### src/rtl/sweep_counter_ctrl.sv
// sweep_counter_ctrl: drives an up/down counter through N triangle sweeps
// between a latched low and high bound. The counter value is read back to
// decide where to turn around, and a count outside the window ends the run
// with an error pulse. A start/done handshake faces the host.
module sweep_counter_ctrl #(
    parameter int WIDTH = 4,
    parameter int NSW_W = 4
) (
    input  logic             clk,
    input  logic             rst_n,          // synchronous, active-high
    input  logic             start,
    input  logic             abort,
    input  logic [WIDTH-1:0] lo,
    input  logic [WIDTH-1:0] hi,
    input  logic [NSW_W-1:0] n_sweeps,
    input  logic [WIDTH-1:0] count_in,
    output logic             cnt_ena,
    output logic             cnt_set,
    output logic [WIDTH-1:0] cnt_set_value,
    output logic             cnt_up_down,
    output logic             busy,
    output logic             done,
    output logic             err,
    output logic [NSW_W-1:0] sweep_cnt
);

    typedef enum logic [2:0] {
        IDLE = 3'd0,
        LOAD = 3'd1,
        UP   = 3'd2,
        DOWN = 3'd3,
        DONE = 3'd4
    } state_t;

    state_t           state, state_nxt;
    logic [WIDTH-1:0] lo_q, hi_q;
    logic [NSW_W-1:0] n_q;

    // Turnaround points; lo_q < hi_q for any accepted run, so neither wraps.
    logic [WIDTH-1:0] hi_m1, lo_p1;
    assign hi_m1 = hi_q - WIDTH'(1);
    assign lo_p1 = lo_q + WIDTH'(1);

    logic req_ok, accept, reject, in_run, out_of_win, win_err;
    logic sweep_end, sweep_step, last_sweep;

    assign req_ok     = (lo < hi) && (n_sweeps != '0);
    assign accept     = (state == IDLE) && start && !abort && req_ok;
    assign reject     = (state == IDLE) && start && !abort && !req_ok;
    assign in_run     = (state == UP) || (state == DOWN);
    assign out_of_win = (count_in < lo_q) || (count_in > hi_q);
    // Abort wins over a window violation: an aborted run never reports err.
    assign win_err    = in_run && !abort && out_of_win;
    assign sweep_end  = (state == DOWN) && (count_in == lo_p1);
    assign sweep_step = sweep_end && !abort && !out_of_win;
    assign last_sweep = (sweep_cnt + NSW_W'(1)) == n_q;

    // State register.
    always_ff @(posedge clk) begin
        // NOTE: sequential state is written with <= so every flop samples
        // pre-edge values regardless of process evaluation order.
        if (rst_n) state <= IDLE;
        else       state <= state_nxt;
    end

    // Next-state decode.
    always_comb begin
        // NOTE: default first, so no path through the case leaves state_nxt
        // unassigned and no latch is inferred.
        state_nxt = state;
        unique case (state)
            IDLE: if (accept) state_nxt = LOAD;
            LOAD: state_nxt = abort ? IDLE : UP;
            UP: begin
                if (abort || out_of_win)  state_nxt = IDLE;
                else if (count_in == hi_m1) state_nxt = DOWN;
            end
            DOWN: begin
                if (abort || out_of_win) state_nxt = IDLE;
                else if (sweep_end)      state_nxt = last_sweep ? DONE : UP;
            end
            DONE:    state_nxt = IDLE;
            default: state_nxt = IDLE;
        endcase
    end

    // Bounds, sweep count and the registered error pulse.
    always_ff @(posedge clk) begin
        if (rst_n) begin
            lo_q      <= '0;
            hi_q      <= '0;
            n_q       <= '0;
            sweep_cnt <= '0;
            err       <= 1'b0;
        end else begin
            err <= reject || win_err;
            if (accept) begin
                lo_q      <= lo;
                hi_q      <= hi;
                n_q       <= n_sweeps;
                sweep_cnt <= '0;
            end else if (sweep_step) begin
                sweep_cnt <= sweep_cnt + NSW_W'(1);
            end
        end
    end

    // Moore output decode from the state register only.
    always_comb begin
        cnt_ena       = 1'b0;
        cnt_set       = 1'b0;
        cnt_set_value = '0;
        cnt_up_down   = 1'b0;
        busy          = 1'b0;
        done          = 1'b0;
        unique case (state)
            LOAD: begin
                cnt_set       = 1'b1;
                cnt_set_value = lo_q;
                busy          = 1'b1;
            end
            UP: begin
                cnt_ena     = 1'b1;
                cnt_up_down = 1'b1;
                busy        = 1'b1;
            end
            DOWN: begin
                cnt_ena = 1'b1;
                busy    = 1'b1;
            end
            DONE:    done = 1'b1;
            default: ;
        endcase
    end

endmodule

### config.mk
export PLATFORM = ihp-sg13g2
export DESIGN_NAME = sweep_counter_ctrl
export DESIGN_NICKNAME = d
export VERILOG_FILES = /design/src/rtl/sweep_counter_ctrl.sv
export SDC_FILE = /design/constraint.sdc
export NUM_CORES = 1
export LEC_CHECK = 0
export BUFFER_PORTS_ARGS = -buffer_cell sg13g2_buf_2
export CAP_MARGIN = 0
export CORE_ASPECT_RATIO = 0.7
export CORE_MARGIN = 18
export CORE_UTILIZATION = 45
export DETAILED_ROUTE_END_ITERATION = 12
export GPL_TIMING_DRIVEN = 0
export PLACE_DENSITY = 0.68
export SLEW_MARGIN = 0
export SYNTH_ARGS = -nofsm -noshare
export SYNTH_HDL_FRONTEND = slang
export SYNTH_SLANG_ARGS = --single-unit
### constraint.sdc
create_clock -name clk -period 3.28 [get_ports clk]
set_input_delay 0.164 -clock clk [delete_from_list [all_inputs] [get_ports clk]]
set_output_delay 0.164 -clock clk [all_outputs]
set_load 0.02 [all_outputs]
==> qor.yml, run 1 <==
placed_design:
  portBuffers: 33
  hpwl_um: 4410
  gp_congestion: 0.492
  dpl_worst_slack_ps: 1830
sta:
  rsz0062_at_grt: "no"
  fmax_mhz: 682
  clock_skew_ps: 5.12
  setup-tns-final_ps: 0
  worst_slack_ps: 1810
  slew_headroom_pct: 82.7
  maxSlewViolCount: 0
  drv_fanout: 0
  period_share_pct: 44.7
  finalHoldViolCount: 0
  setup_viol: 0
  finalCriticalPeriod_ps: 1470
  worst_slew_pin_slew_ps: 435
clock_network:
  clkTransAtPathRegs_ps: 40
  htree_levels: 2
  clk_latency_ps: 190
  cts_resized: 0
  hold_buffers: 0
  max-clock-path-buffers: 2
  cts_buffers: 5
  root_buffer: "buf_4"
  postCtsSetupBuffers: 0
  cts_tree: "done"
  clock-sinks: 20
yosys:
  synthDominantCellAreaShare_pct: 36.9
  synthTopCellsByArea: "dfrbpq_1 (37%), a21oi_1 (8.2%), nand2b_1 (7.5%), mux2_1 (4.8%), nand2_1 (4.6%)"
  synth-simple-area-share_pct: 34.8
  synth_seq_cells: 20
  syn-instance-count: 194
  yosys_warnings: 1
  synth.cell_area_mm2: 0.00266
  synth_xor_area_share_pct: 3.82
  yosysSeqAreaShare_pct: 36.9
  synth_comb_area_leader: "simple AND/OR/NAND/NOR gates"
  synth-compound-area-share_pct: 15.8
  synth_top_area_cell: "dfrbpq_1"
  avgSynthCellArea_um2: 13.7
  yosysUniqueCellTypes: 29
  synth_mux_area_share_pct: 4.78
routing:
  drt_first_pass_iters: 4
  drt-vias-per-instance: 5.52
  wirelength_metal2_um: 2710
  route.metal4.wl_um: 103
  drc_errors: 0
  postRouteAntennaNets: 0
  routed-via-count: 1419
  finalWirelength_um: 5400
  metal3_wirelength_um: 2580
  top_layer: "Metal4"
  drt_iter0_drc: 80
  routedWlPerCell_um: 21.0
cells_and_area:
  drive_gt1_share_pct: 16.3
  fillers: 335
  area_growth_syn_to_layout_pct: 20.8
  seq_area_um2: 980
  diodes: 0
  num-nets-final: 279
  multiInputGateArea_mm2: 0.00157
global_routing:
  grt_use_total_pct: 6.25
  grt_max_degree: 9
  gr-total-overflow: 0
  grt_pass1_vias: 1515
  grt_pass1_wl_um: 8730
  antenna_found_initial: 0
setup_path:
  cp_data_required_time_ps: 3350
  crit_arrival_ps: 1540
  criticalPathCategory: "reg -> reg"
  critPathLaunchType: "register"
  path_max_fanout: 6
  endpoint_kind: "register"
floorplan:
  core-area_mm2: 0.00552
  tap_cells: 0
  num_rows: 16
  dieHeight_um: 100
  boundaryPins: 34
  start_util_pct: 48.2
  die_area_mm2: 0.0128
  dieWidth_um: 128
power_and_ir_drop:
  vdd_ir_drop_max_v: 0.00209
  leakage_nw: 153
  power_density_mw_per_mm2: 159
run:
  drv_cap: 0
min_path:
  worstHoldPathType: "in -> reg"
outcome:
  outcome: "completed"
placed cells by master, fill, tap and decap left out, types with 3 or more instances in the layout:
| cell type | instances |
|---|---|
| buf_1 | 11 |
| buf_4 | 5 |
| a221oi_1 | 3 |
| o21ai_1 | 8 |
| a21o_1 | 4 |
| nor2_1 | 7 |
| nand4_1 | 5 |
| nor3_1 | 10 |
| nand3_1 | 6 |
| tiehi | 20 |
| nand2b_1 | 22 |
| nor2b_1 | 13 |
| buf_2 | 33 |
| nand2_1 | 17 |
| and2_1 | 9 |
| xnor2_1 | 3 |
| and4_1 | 3 |
| a21oi_1 | 24 |
| dfrbpq_1 | 20 |
| xor2_1 | 4 |
| mux2_1 | 7 |
| inv_1 | 11 |
layout make-up:
class	count	share of cell area (%)
flip-flops and latches	20	30.5
multi-input cells	157	49.0
tie cells	20	4.52
clock buffers	5	2.26
repair buffers	39	10.7
inverters	11	1.86
plain buffers	5	1.13
sequential cells by signal, summed over array words and instances, names as in the netlist:
signal	cells
sweep_cnt	4
hi_q	4
err	1
n_q	4
lo_q	4
state	3
through the flow:
stage                     utilization [%]  instance area [µm²]  power, mW  hold slack (ps)  cells
after global routing                 58.2                 3210      0.530              149    257
final                                58.2                 3210      0.510              152    257
after CTS                            58.2                 3210      0.511              146    257
after detailed placement             56.9                 3140      0.404              309    252
after floorplan                         -                 2800      0.382              270    213
after global placement               56.1                 3100      0.402              310    246
final timing paths:
path	end	cells after the start	slack [ps]	startpoint
worst min-delay path	lo_q[0]	3	150	lo[0]
worst min register to register	n_q[3]	2	320	n_q[3]
worst max-delay path	sweep_cnt[3]	6	1810	lo_q[3]
worst max register to register	sweep_cnt[3]	6	1810	lo_q[3]
critical path, cell delays in order (launching register included):
cell and delay [ps]:
dfrbpq_1 250, xnor2_1 140, mux2_1 190, o21ai_1 270, nand4_1 170, a21oi_1 150, mux2_1 190
per-layer routing:
layer | global-route usage (%) | vias to the layer above
Metal1 | - | 790
Metal2 | 15.1 | 612
Metal3 | 10.5 | 17
Metal4 | 0 | 0
Metal5 | 0 | -
power by group:
part | switching (mW) | internal [mW]
logic | 0.0325 | 0.0274
clock network | 0.0527 | 0.0560
registers | 0.00412 | 0.337
cell families after synthesis:
group	count (synthesis)
xor+xnor	7
flops	20
compound gates	42
buf+inv	16
other cells	1
simple gates	101
mux	7
cell usage after synthesis:
cell / instances
xor2_1: 4
and4_1: 3
nand2b_1: 22
nand3b_1: 1
nor2b_1: 13
nor3_1: 10
tiehi: 1
xnor2_1: 3
inv_1: 11
nand3_1: 6
nand4_1: 5
dfrbpq_1: 20
nor4_1: 2
nand2b_2: 1
a21oi_1: 24
a221oi_1: 3
mux2_1: 7
a22oi_1: 2
a21o_1: 4
or2_1: 1
and3_1: 1
o21ai_1: 8
a21oi_2: 1
buf_1: 5
nor2b_2: 2
nand2_1: 17
nor2_1: 7
or3_1: 1
and2_1: 9
(Power assumes the default switching activity.)
==> run 2, diff against run 1 <==
- PLACE_DENSITY: 0.68 -> 0.7
- clock period: 3.28 -> 1.32 ns (I/O delays scaled with it)
==> run 2 against run 1 <==
Against the previous run: wire length up 4.3%; worst hold slack worse by 100 ps; global-route usage up 0.25 points; worst setup slack worse by 1700 ps; critical endpoint is now sweep_cnt[1]; core utilization up 2.3 points; clock power up 150%; first-iteration DRC count down 14%; final area up 3.9%; total power up 150%; combinational power rose to 2.6 times the previous value; highest routed layer is now Metal5; critical path type unchanged.
==> qor.yml, run 2 (synthesis results as in run 1) <==
placed_design:
  gp_congestion: 0.481  # was 0.492
  portBuffers: 33  # unchanged
  hpwl_um: 4490  # was 4410 µm
  dpl_worst_slack_ps: -100  # was 1830 ps
  postPlaceCellArea_mm2: 0.00314  # unchanged
floorplan:
  dieHeight_um: 100  # unchanged
  core-area_mm2: 0.00552  # unchanged
  tap_cells: 0  # unchanged
  boundaryPins: 34  # unchanged
  die_area_mm2: 0.0128  # unchanged
  start_util_pct: 48.2  # unchanged
  num_rows: 16  # unchanged
  dieWidth_um: 128  # unchanged
clock_network:
  clock-sinks: 20  # unchanged
  clkTransAtPathRegs_ps: 40  # about the same
  cts_tree: "done"  # unchanged
  htree_levels: 2  # unchanged
  cts_buffers: 5  # unchanged
  max-clock-path-buffers: 2  # unchanged
  hold_buffers: 0  # unchanged
  root_buffer: "buf_4"  # unchanged
  clk_latency_ps: 190  # about the same
setup_path:
  crit_arrival_ps: 1320  # was 1540 ps
  cp_data_required_time_ps: 1390  # was 3350 ps
  criticalPathCategory: "reg -> reg"  # unchanged
  critPathLaunchType: "register"  # unchanged
  endpoint_kind: "register"  # unchanged
  path_max_fanout: 5  # was 6
power_and_ir_drop:
  leakage_nw: 145  # was 153 nW
  power_density_mw_per_mm2: 382  # was 159 mW/mm²
  vdd_ir_drop_max_v: 0.00536  # was 0.00209 V
sta:
  setup_viol: 0  # unchanged
  maxSlewViolCount: 0  # unchanged
  finalCriticalPeriod_ps: 1250  # was 1470 ps
  clock_skew_ps: 7.09  # was 5.12 ps
  slew_headroom_pct: 90.8  # was 82.7%
  period_share_pct: 94.8  # was 44.7%
  fmax_mhz: 799  # was 682 MHz
  worst_slew_pin_slew_ps: 231  # was 435 ps
  drv_fanout: 0  # unchanged
  worst_slack_ps: 69.1  # was 1810 ps
  finalHoldViolCount: 0  # unchanged
outcome:
  outcome: "completed"  # unchanged
cells_and_area:
  finalCoreUtilization_pct: 60.5  # was 58.2%
  fillers: 336  # was 335
  layout.cells.most_common: "buf_2"  # unchanged
  layout_common_cells: "buf_2 (39), nand2b_1 (22), a21oi_1 (20), tiehi (20), dfrbpq_1 (19)"  # was buf_2 (33), a21oi_1 (24), nand2b_1 (22), dfrbpq_1 (20), tiehi (20)
  area_growth_syn_to_layout_pct: 25.5  # was 20.8%
  drive_gt1_share_pct: 21.4  # was 16.3%
  diodes: 0  # unchanged
  postLayoutCellArea_mm2: 0.00334  # was 0.00321 mm²
  num-nets-final: 288  # was 279
routing:
  routed-via-count: 1497  # was 1419
  finalWirelength_um: 5630  # was 5400 µm
  route.metal4.wl_um: 193  # was 103 µm
  metal3_wirelength_um: 2740  # was 2580 µm
  drc_errors: 0  # unchanged
  routedWlPerCell_um: 21.2  # was 21.0 µm
  drt_iter0_drc: 69  # was 80
  drt-vias-per-instance: 5.63  # was 5.52
  postRouteAntennaNets: 0  # unchanged
  drt_first_pass_iters: 4  # unchanged
  wirelength_metal2_um: 2670  # was 2710 µm
global_routing:
  grt_max_degree: 9  # unchanged
  grt_pass1_vias: 1559  # was 1515
  gr-total-overflow: 0  # unchanged
  antenna_found_initial: 0  # unchanged
  grt_use_total_pct: 6.49  # was 6.25%
  grt_pass1_wl_um: 9040  # was 8730 µm
min_path:
  worstHoldPathType: "in -> reg"  # unchanged
run:
  drv_cap: 0  # unchanged
-- run 2: changes by cell type in the layout (fill, tap and decap cells not counted), moves of 2 or more --
cell / previous run / this run
a21oi_2: 1 / 5
nor3_1: 10 / 8
buf_1: 11 / 13
nor3_2: 0 / 2
a21oi_1: 24 / 20
buf_2: 33 / 39
-- run 2: cell type report --
class / instances / area, µm² / share of cell area (%)
Clock buffer: 5 / 72.6 / 2.18
Tie cell: 20 / 145 / 4.35
Multi-Input combinational cell: 157 / 1610 / 48.4
Buffer: 5 / 39.9 / 1.20
Sequential cell: 20 / 982 / 29.4
Timing Repair Buffer: 48 / 423 / 12.7
Inverter: 11 / 59.9 / 1.79
-- run 2: power breakdown --
| group | switching (mW) | internal, mW |
|---|---|---|
| Clock | 0.129 | 0.139 |
| Sequential | 0.00984 | 0.838 |
| Combinational | 0.0844 | 0.0740 |
-- run 2: through the flow --
step / cells / total power, mW / TNS (ps) / hold WS, ps
detailed placement: 252 / 1.00 / -320 / 249
global placement: 246 / 0.999 / -296 / 246
global route: 266 / 1.33 / -28.0 / 39.7
floorplan: 213 / 0.949 / 0 / 172
finish: 266 / 1.27 / 0 / 52.1
CTS: 259 / 1.28 / 0 / 40.0
-- run 2: final timing paths --
path	endpoint	slack, ps	from	depth (start not counted)
max	sweep_cnt[1]	70	state[1]	6
min reg2reg	n_q[3]	320	n_q[3]	2
min	lo_q[0]	50	lo[0]	3
max reg2reg	sweep_cnt[1]	70	state[1]	6
-- run 2: routing by layer --
metal / track usage, % / up-vias / part of all wire [%]
Metal5: 0 / - / 0.48
Metal4: 0 / 3 / 3.4
Metal3: 11.4 / 40 / 49
Metal2: 15.0 / 644 / 47
Metal1: - / 810 / -
-- run 2: critical path, cell delays in order, from the launching register on --
cell,delay [ps]
dfrbpq_1,220
nor2b_2,180
nor2b_2,170
nand2_1,100
a21o_1,180
a21oi_1,110
mux2_1,180
-- run 2: timing repair --
action | CTS | global route
resized for setup | 2 | 13
setup buffers | 2 | 7
endpoints found under the setup margin | 17 | 21
pin swaps | 1 | 6
==> run 3, diff against run 2 <==
- CTS_BUF_LIST: default -> sg13g2_buf_8
==> run 3 against run 2 <==
Against the previous run: cell count is the same; sequential power barely moved; die area did not move; critical path type unchanged; critical path depth did not move; clock power up 60%; worst hold slack improved by 53 ps; global-route usage about the same; largest power group unchanged.
==> qor.yml, run 3 (synthesis results as in run 1) <==
outcome:
  outcome: "completed"  # unchanged
cells_and_area:
  num-nets-final: 288  # unchanged
  diodes: 0  # unchanged
  finalCoreUtilization_pct: 61.1  # was 60.5%
  drive_gt1_share_pct: 20.7  # was 21.4%
  stdcell_count: 266  # unchanged
  layout.cells.most_common: "buf_2"  # unchanged
  layout_common_cells: "buf_2 (39), nand2b_1 (22), a21oi_1 (21), tiehi (20), dfrbpq_1 (19)"  # was buf_2 (39), nand2b_1 (22), a21oi_1 (20), tiehi (20), dfrbpq_1 (19)
  area_growth_syn_to_layout_pct: 26.8  # was 25.5%
placed_design:
  hpwl_um: 4490  # unchanged
  gp_congestion: 0.481  # unchanged
  portBuffers: 33  # unchanged
  dpl.cell_count: 252  # unchanged
floorplan:
  dieWidth_um: 128  # unchanged
  die_area_mm2: 0.0128  # unchanged
  core-area_mm2: 0.00552  # unchanged
  tap_cells: 0  # unchanged
  start_util_pct: 48.2  # unchanged
  dieHeight_um: 100  # unchanged
  boundaryPins: 34  # unchanged
  num_rows: 16  # unchanged
routing:
  postRouteAntennaNets: 0  # unchanged
  drt_first_pass_iters: 4  # unchanged
  finalWirelength_um: 5680  # was 5630 µm
  drc_errors: 0  # unchanged
  routed-via-count: 1512  # was 1497
  drt-vias-per-instance: 5.68  # was 5.63
  drt_iter0_drc: 92  # was 69
  routedWlPerCell_um: 21.3  # was 21.2 µm
power_and_ir_drop:
  vdd_ir_drop_max_v: 0.00651  # was 0.00536 V
  power_density_mw_per_mm2: 427  # was 382 mW/mm²
  leakage_nw: 146  # was 145 nW
sta:
  worst_slew_pin_slew_ps: 413  # was 231 ps
  fmax_mhz: 810  # was 799 MHz
  finalCriticalPeriod_ps: 1230  # was 1250 ps
  setup-tns-final_ps: 0  # unchanged
  slew_headroom_pct: 83.5  # was 90.8%
  maxSlewViolCount: 0  # unchanged
  clock_skew_ps: 3.34  # was 7.09 ps
  setup_viol: 0  # unchanged
  finalHoldViolCount: 0  # unchanged
  drv_fanout: 0  # unchanged
  period_share_pct: 93.5  # was 94.8%
  hold-worst-slack_ps: 105  # was 52.1 ps
setup_path:
  endpoint_kind: "register"  # unchanged
  critPathLaunchType: "register"  # unchanged
  crit_arrival_ps: 1250  # was 1320 ps
  cpMostUsedCell: "nor2b_2"  # unchanged
  path_max_fanout: 5  # unchanged
  crit_slowest_cell: "dfrbpq_1"  # unchanged
  criticalPathCategory: "reg -> reg"  # unchanged
  crit_buf_inv: 0  # unchanged
  max_stage_delay_ps: 210  # was 220 ps
  path_delay_family: "simple AND/OR/NAND/NOR gates"  # unchanged
  cp_data_required_time_ps: 1340  # was 1390 ps
  cp_cell_sequence: "nor2b_2, nor2b_2, nand2_1, a21o_1, a21oi_1, and4_1"  # was nor2b_2, nor2b_2, nand2_1, a21o_1, a21oi_1, mux2_1
clock_network:
  clkTransAtPathRegs_ps: 30  # was 40 ps
  cts_buffers: 5  # unchanged
  root_buffer: "buf_8"  # was buf_4
  cts_tree: "done"  # unchanged
  clk_latency_ps: 140  # was 190 ps
  htree_levels: 2  # unchanged
  clock-sinks: 20  # unchanged
  max-clock-path-buffers: 2  # unchanged
run:
  drv_cap: 0  # unchanged
global_routing:
  gr-total-overflow: 0  # unchanged
  grt_pass1_vias: 1559  # unchanged
  grt_pass1_wl_um: 9090  # was 9040 µm
  antenna_found_initial: 0  # unchanged
  grt_max_degree: 9  # unchanged
  grt_use_total_pct: 6.49  # about the same
min_path:
  worstHoldPathType: "in -> reg"  # unchanged
[run 3: tightest hold or removal path, delay by kind of cell]
family          cells  cell delay (ps)
buf+inv             1               60
compound gates      1               50
simple gates        1               30
[run 3: what timing repair did]
action                                  CTS  global route
endpoints found under the hold margin     0             0
endpoints found under the setup margin   17            18
resized for setup                         1            12
setup buffers                             2             7
pin swaps                                 2             7
hold buffers                              0             0
[run 3: cell type report]
cell class	count	area [µm²]
sequential	20	982
timing repair buffer	48	423
clock buffer	5	118
tie	20	145
inverter	11	59.9
multi-input combinational	157	1600
buffer	5	39.9
fill	326	2150
[run 3: stage by stage]
step / area, µm² / worst slack [ps] / power [mW]
after floorplan: 2800 / 108 / 0.949
after global placement: 3100 / -124 / 0.999
after detailed placement: 3140 / -100 / 1.00
after CTS: 3280 / 0.00422 / 1.44
after global routing: 3370 / -11.7 / 1.49
final: 3370 / 85.5 / 1.44
[run 3: path summary, 6_finish.rpt]
kind              slack [ps]        to     start  depth (start not counted)
hold / removal           110   lo_q[0]     lo[0]                          3
setup reg to reg          90  state[2]  state[1]                          6
hold reg to reg          320    n_q[2]    n_q[2]                          2
setup / recovery          90  state[2]  state[1]                          6
[run 3: per-layer routing]
layer	vias up	GRT usage (%)	wire (µm)	part of all wire [%]
Metal5	-	0	6	0.11
Metal4	2	0	151	2.7
Metal3	41	11.4	2800	49
Metal2	659	15.0	2720	48
Metal1	810	-	-	-
[run 3: power by group]
group,internal (mW),switching [mW]
registers,0.841,0.0101
logic,0.0739,0.0840
clock network,0.279,0.151
total,1.19,0.245
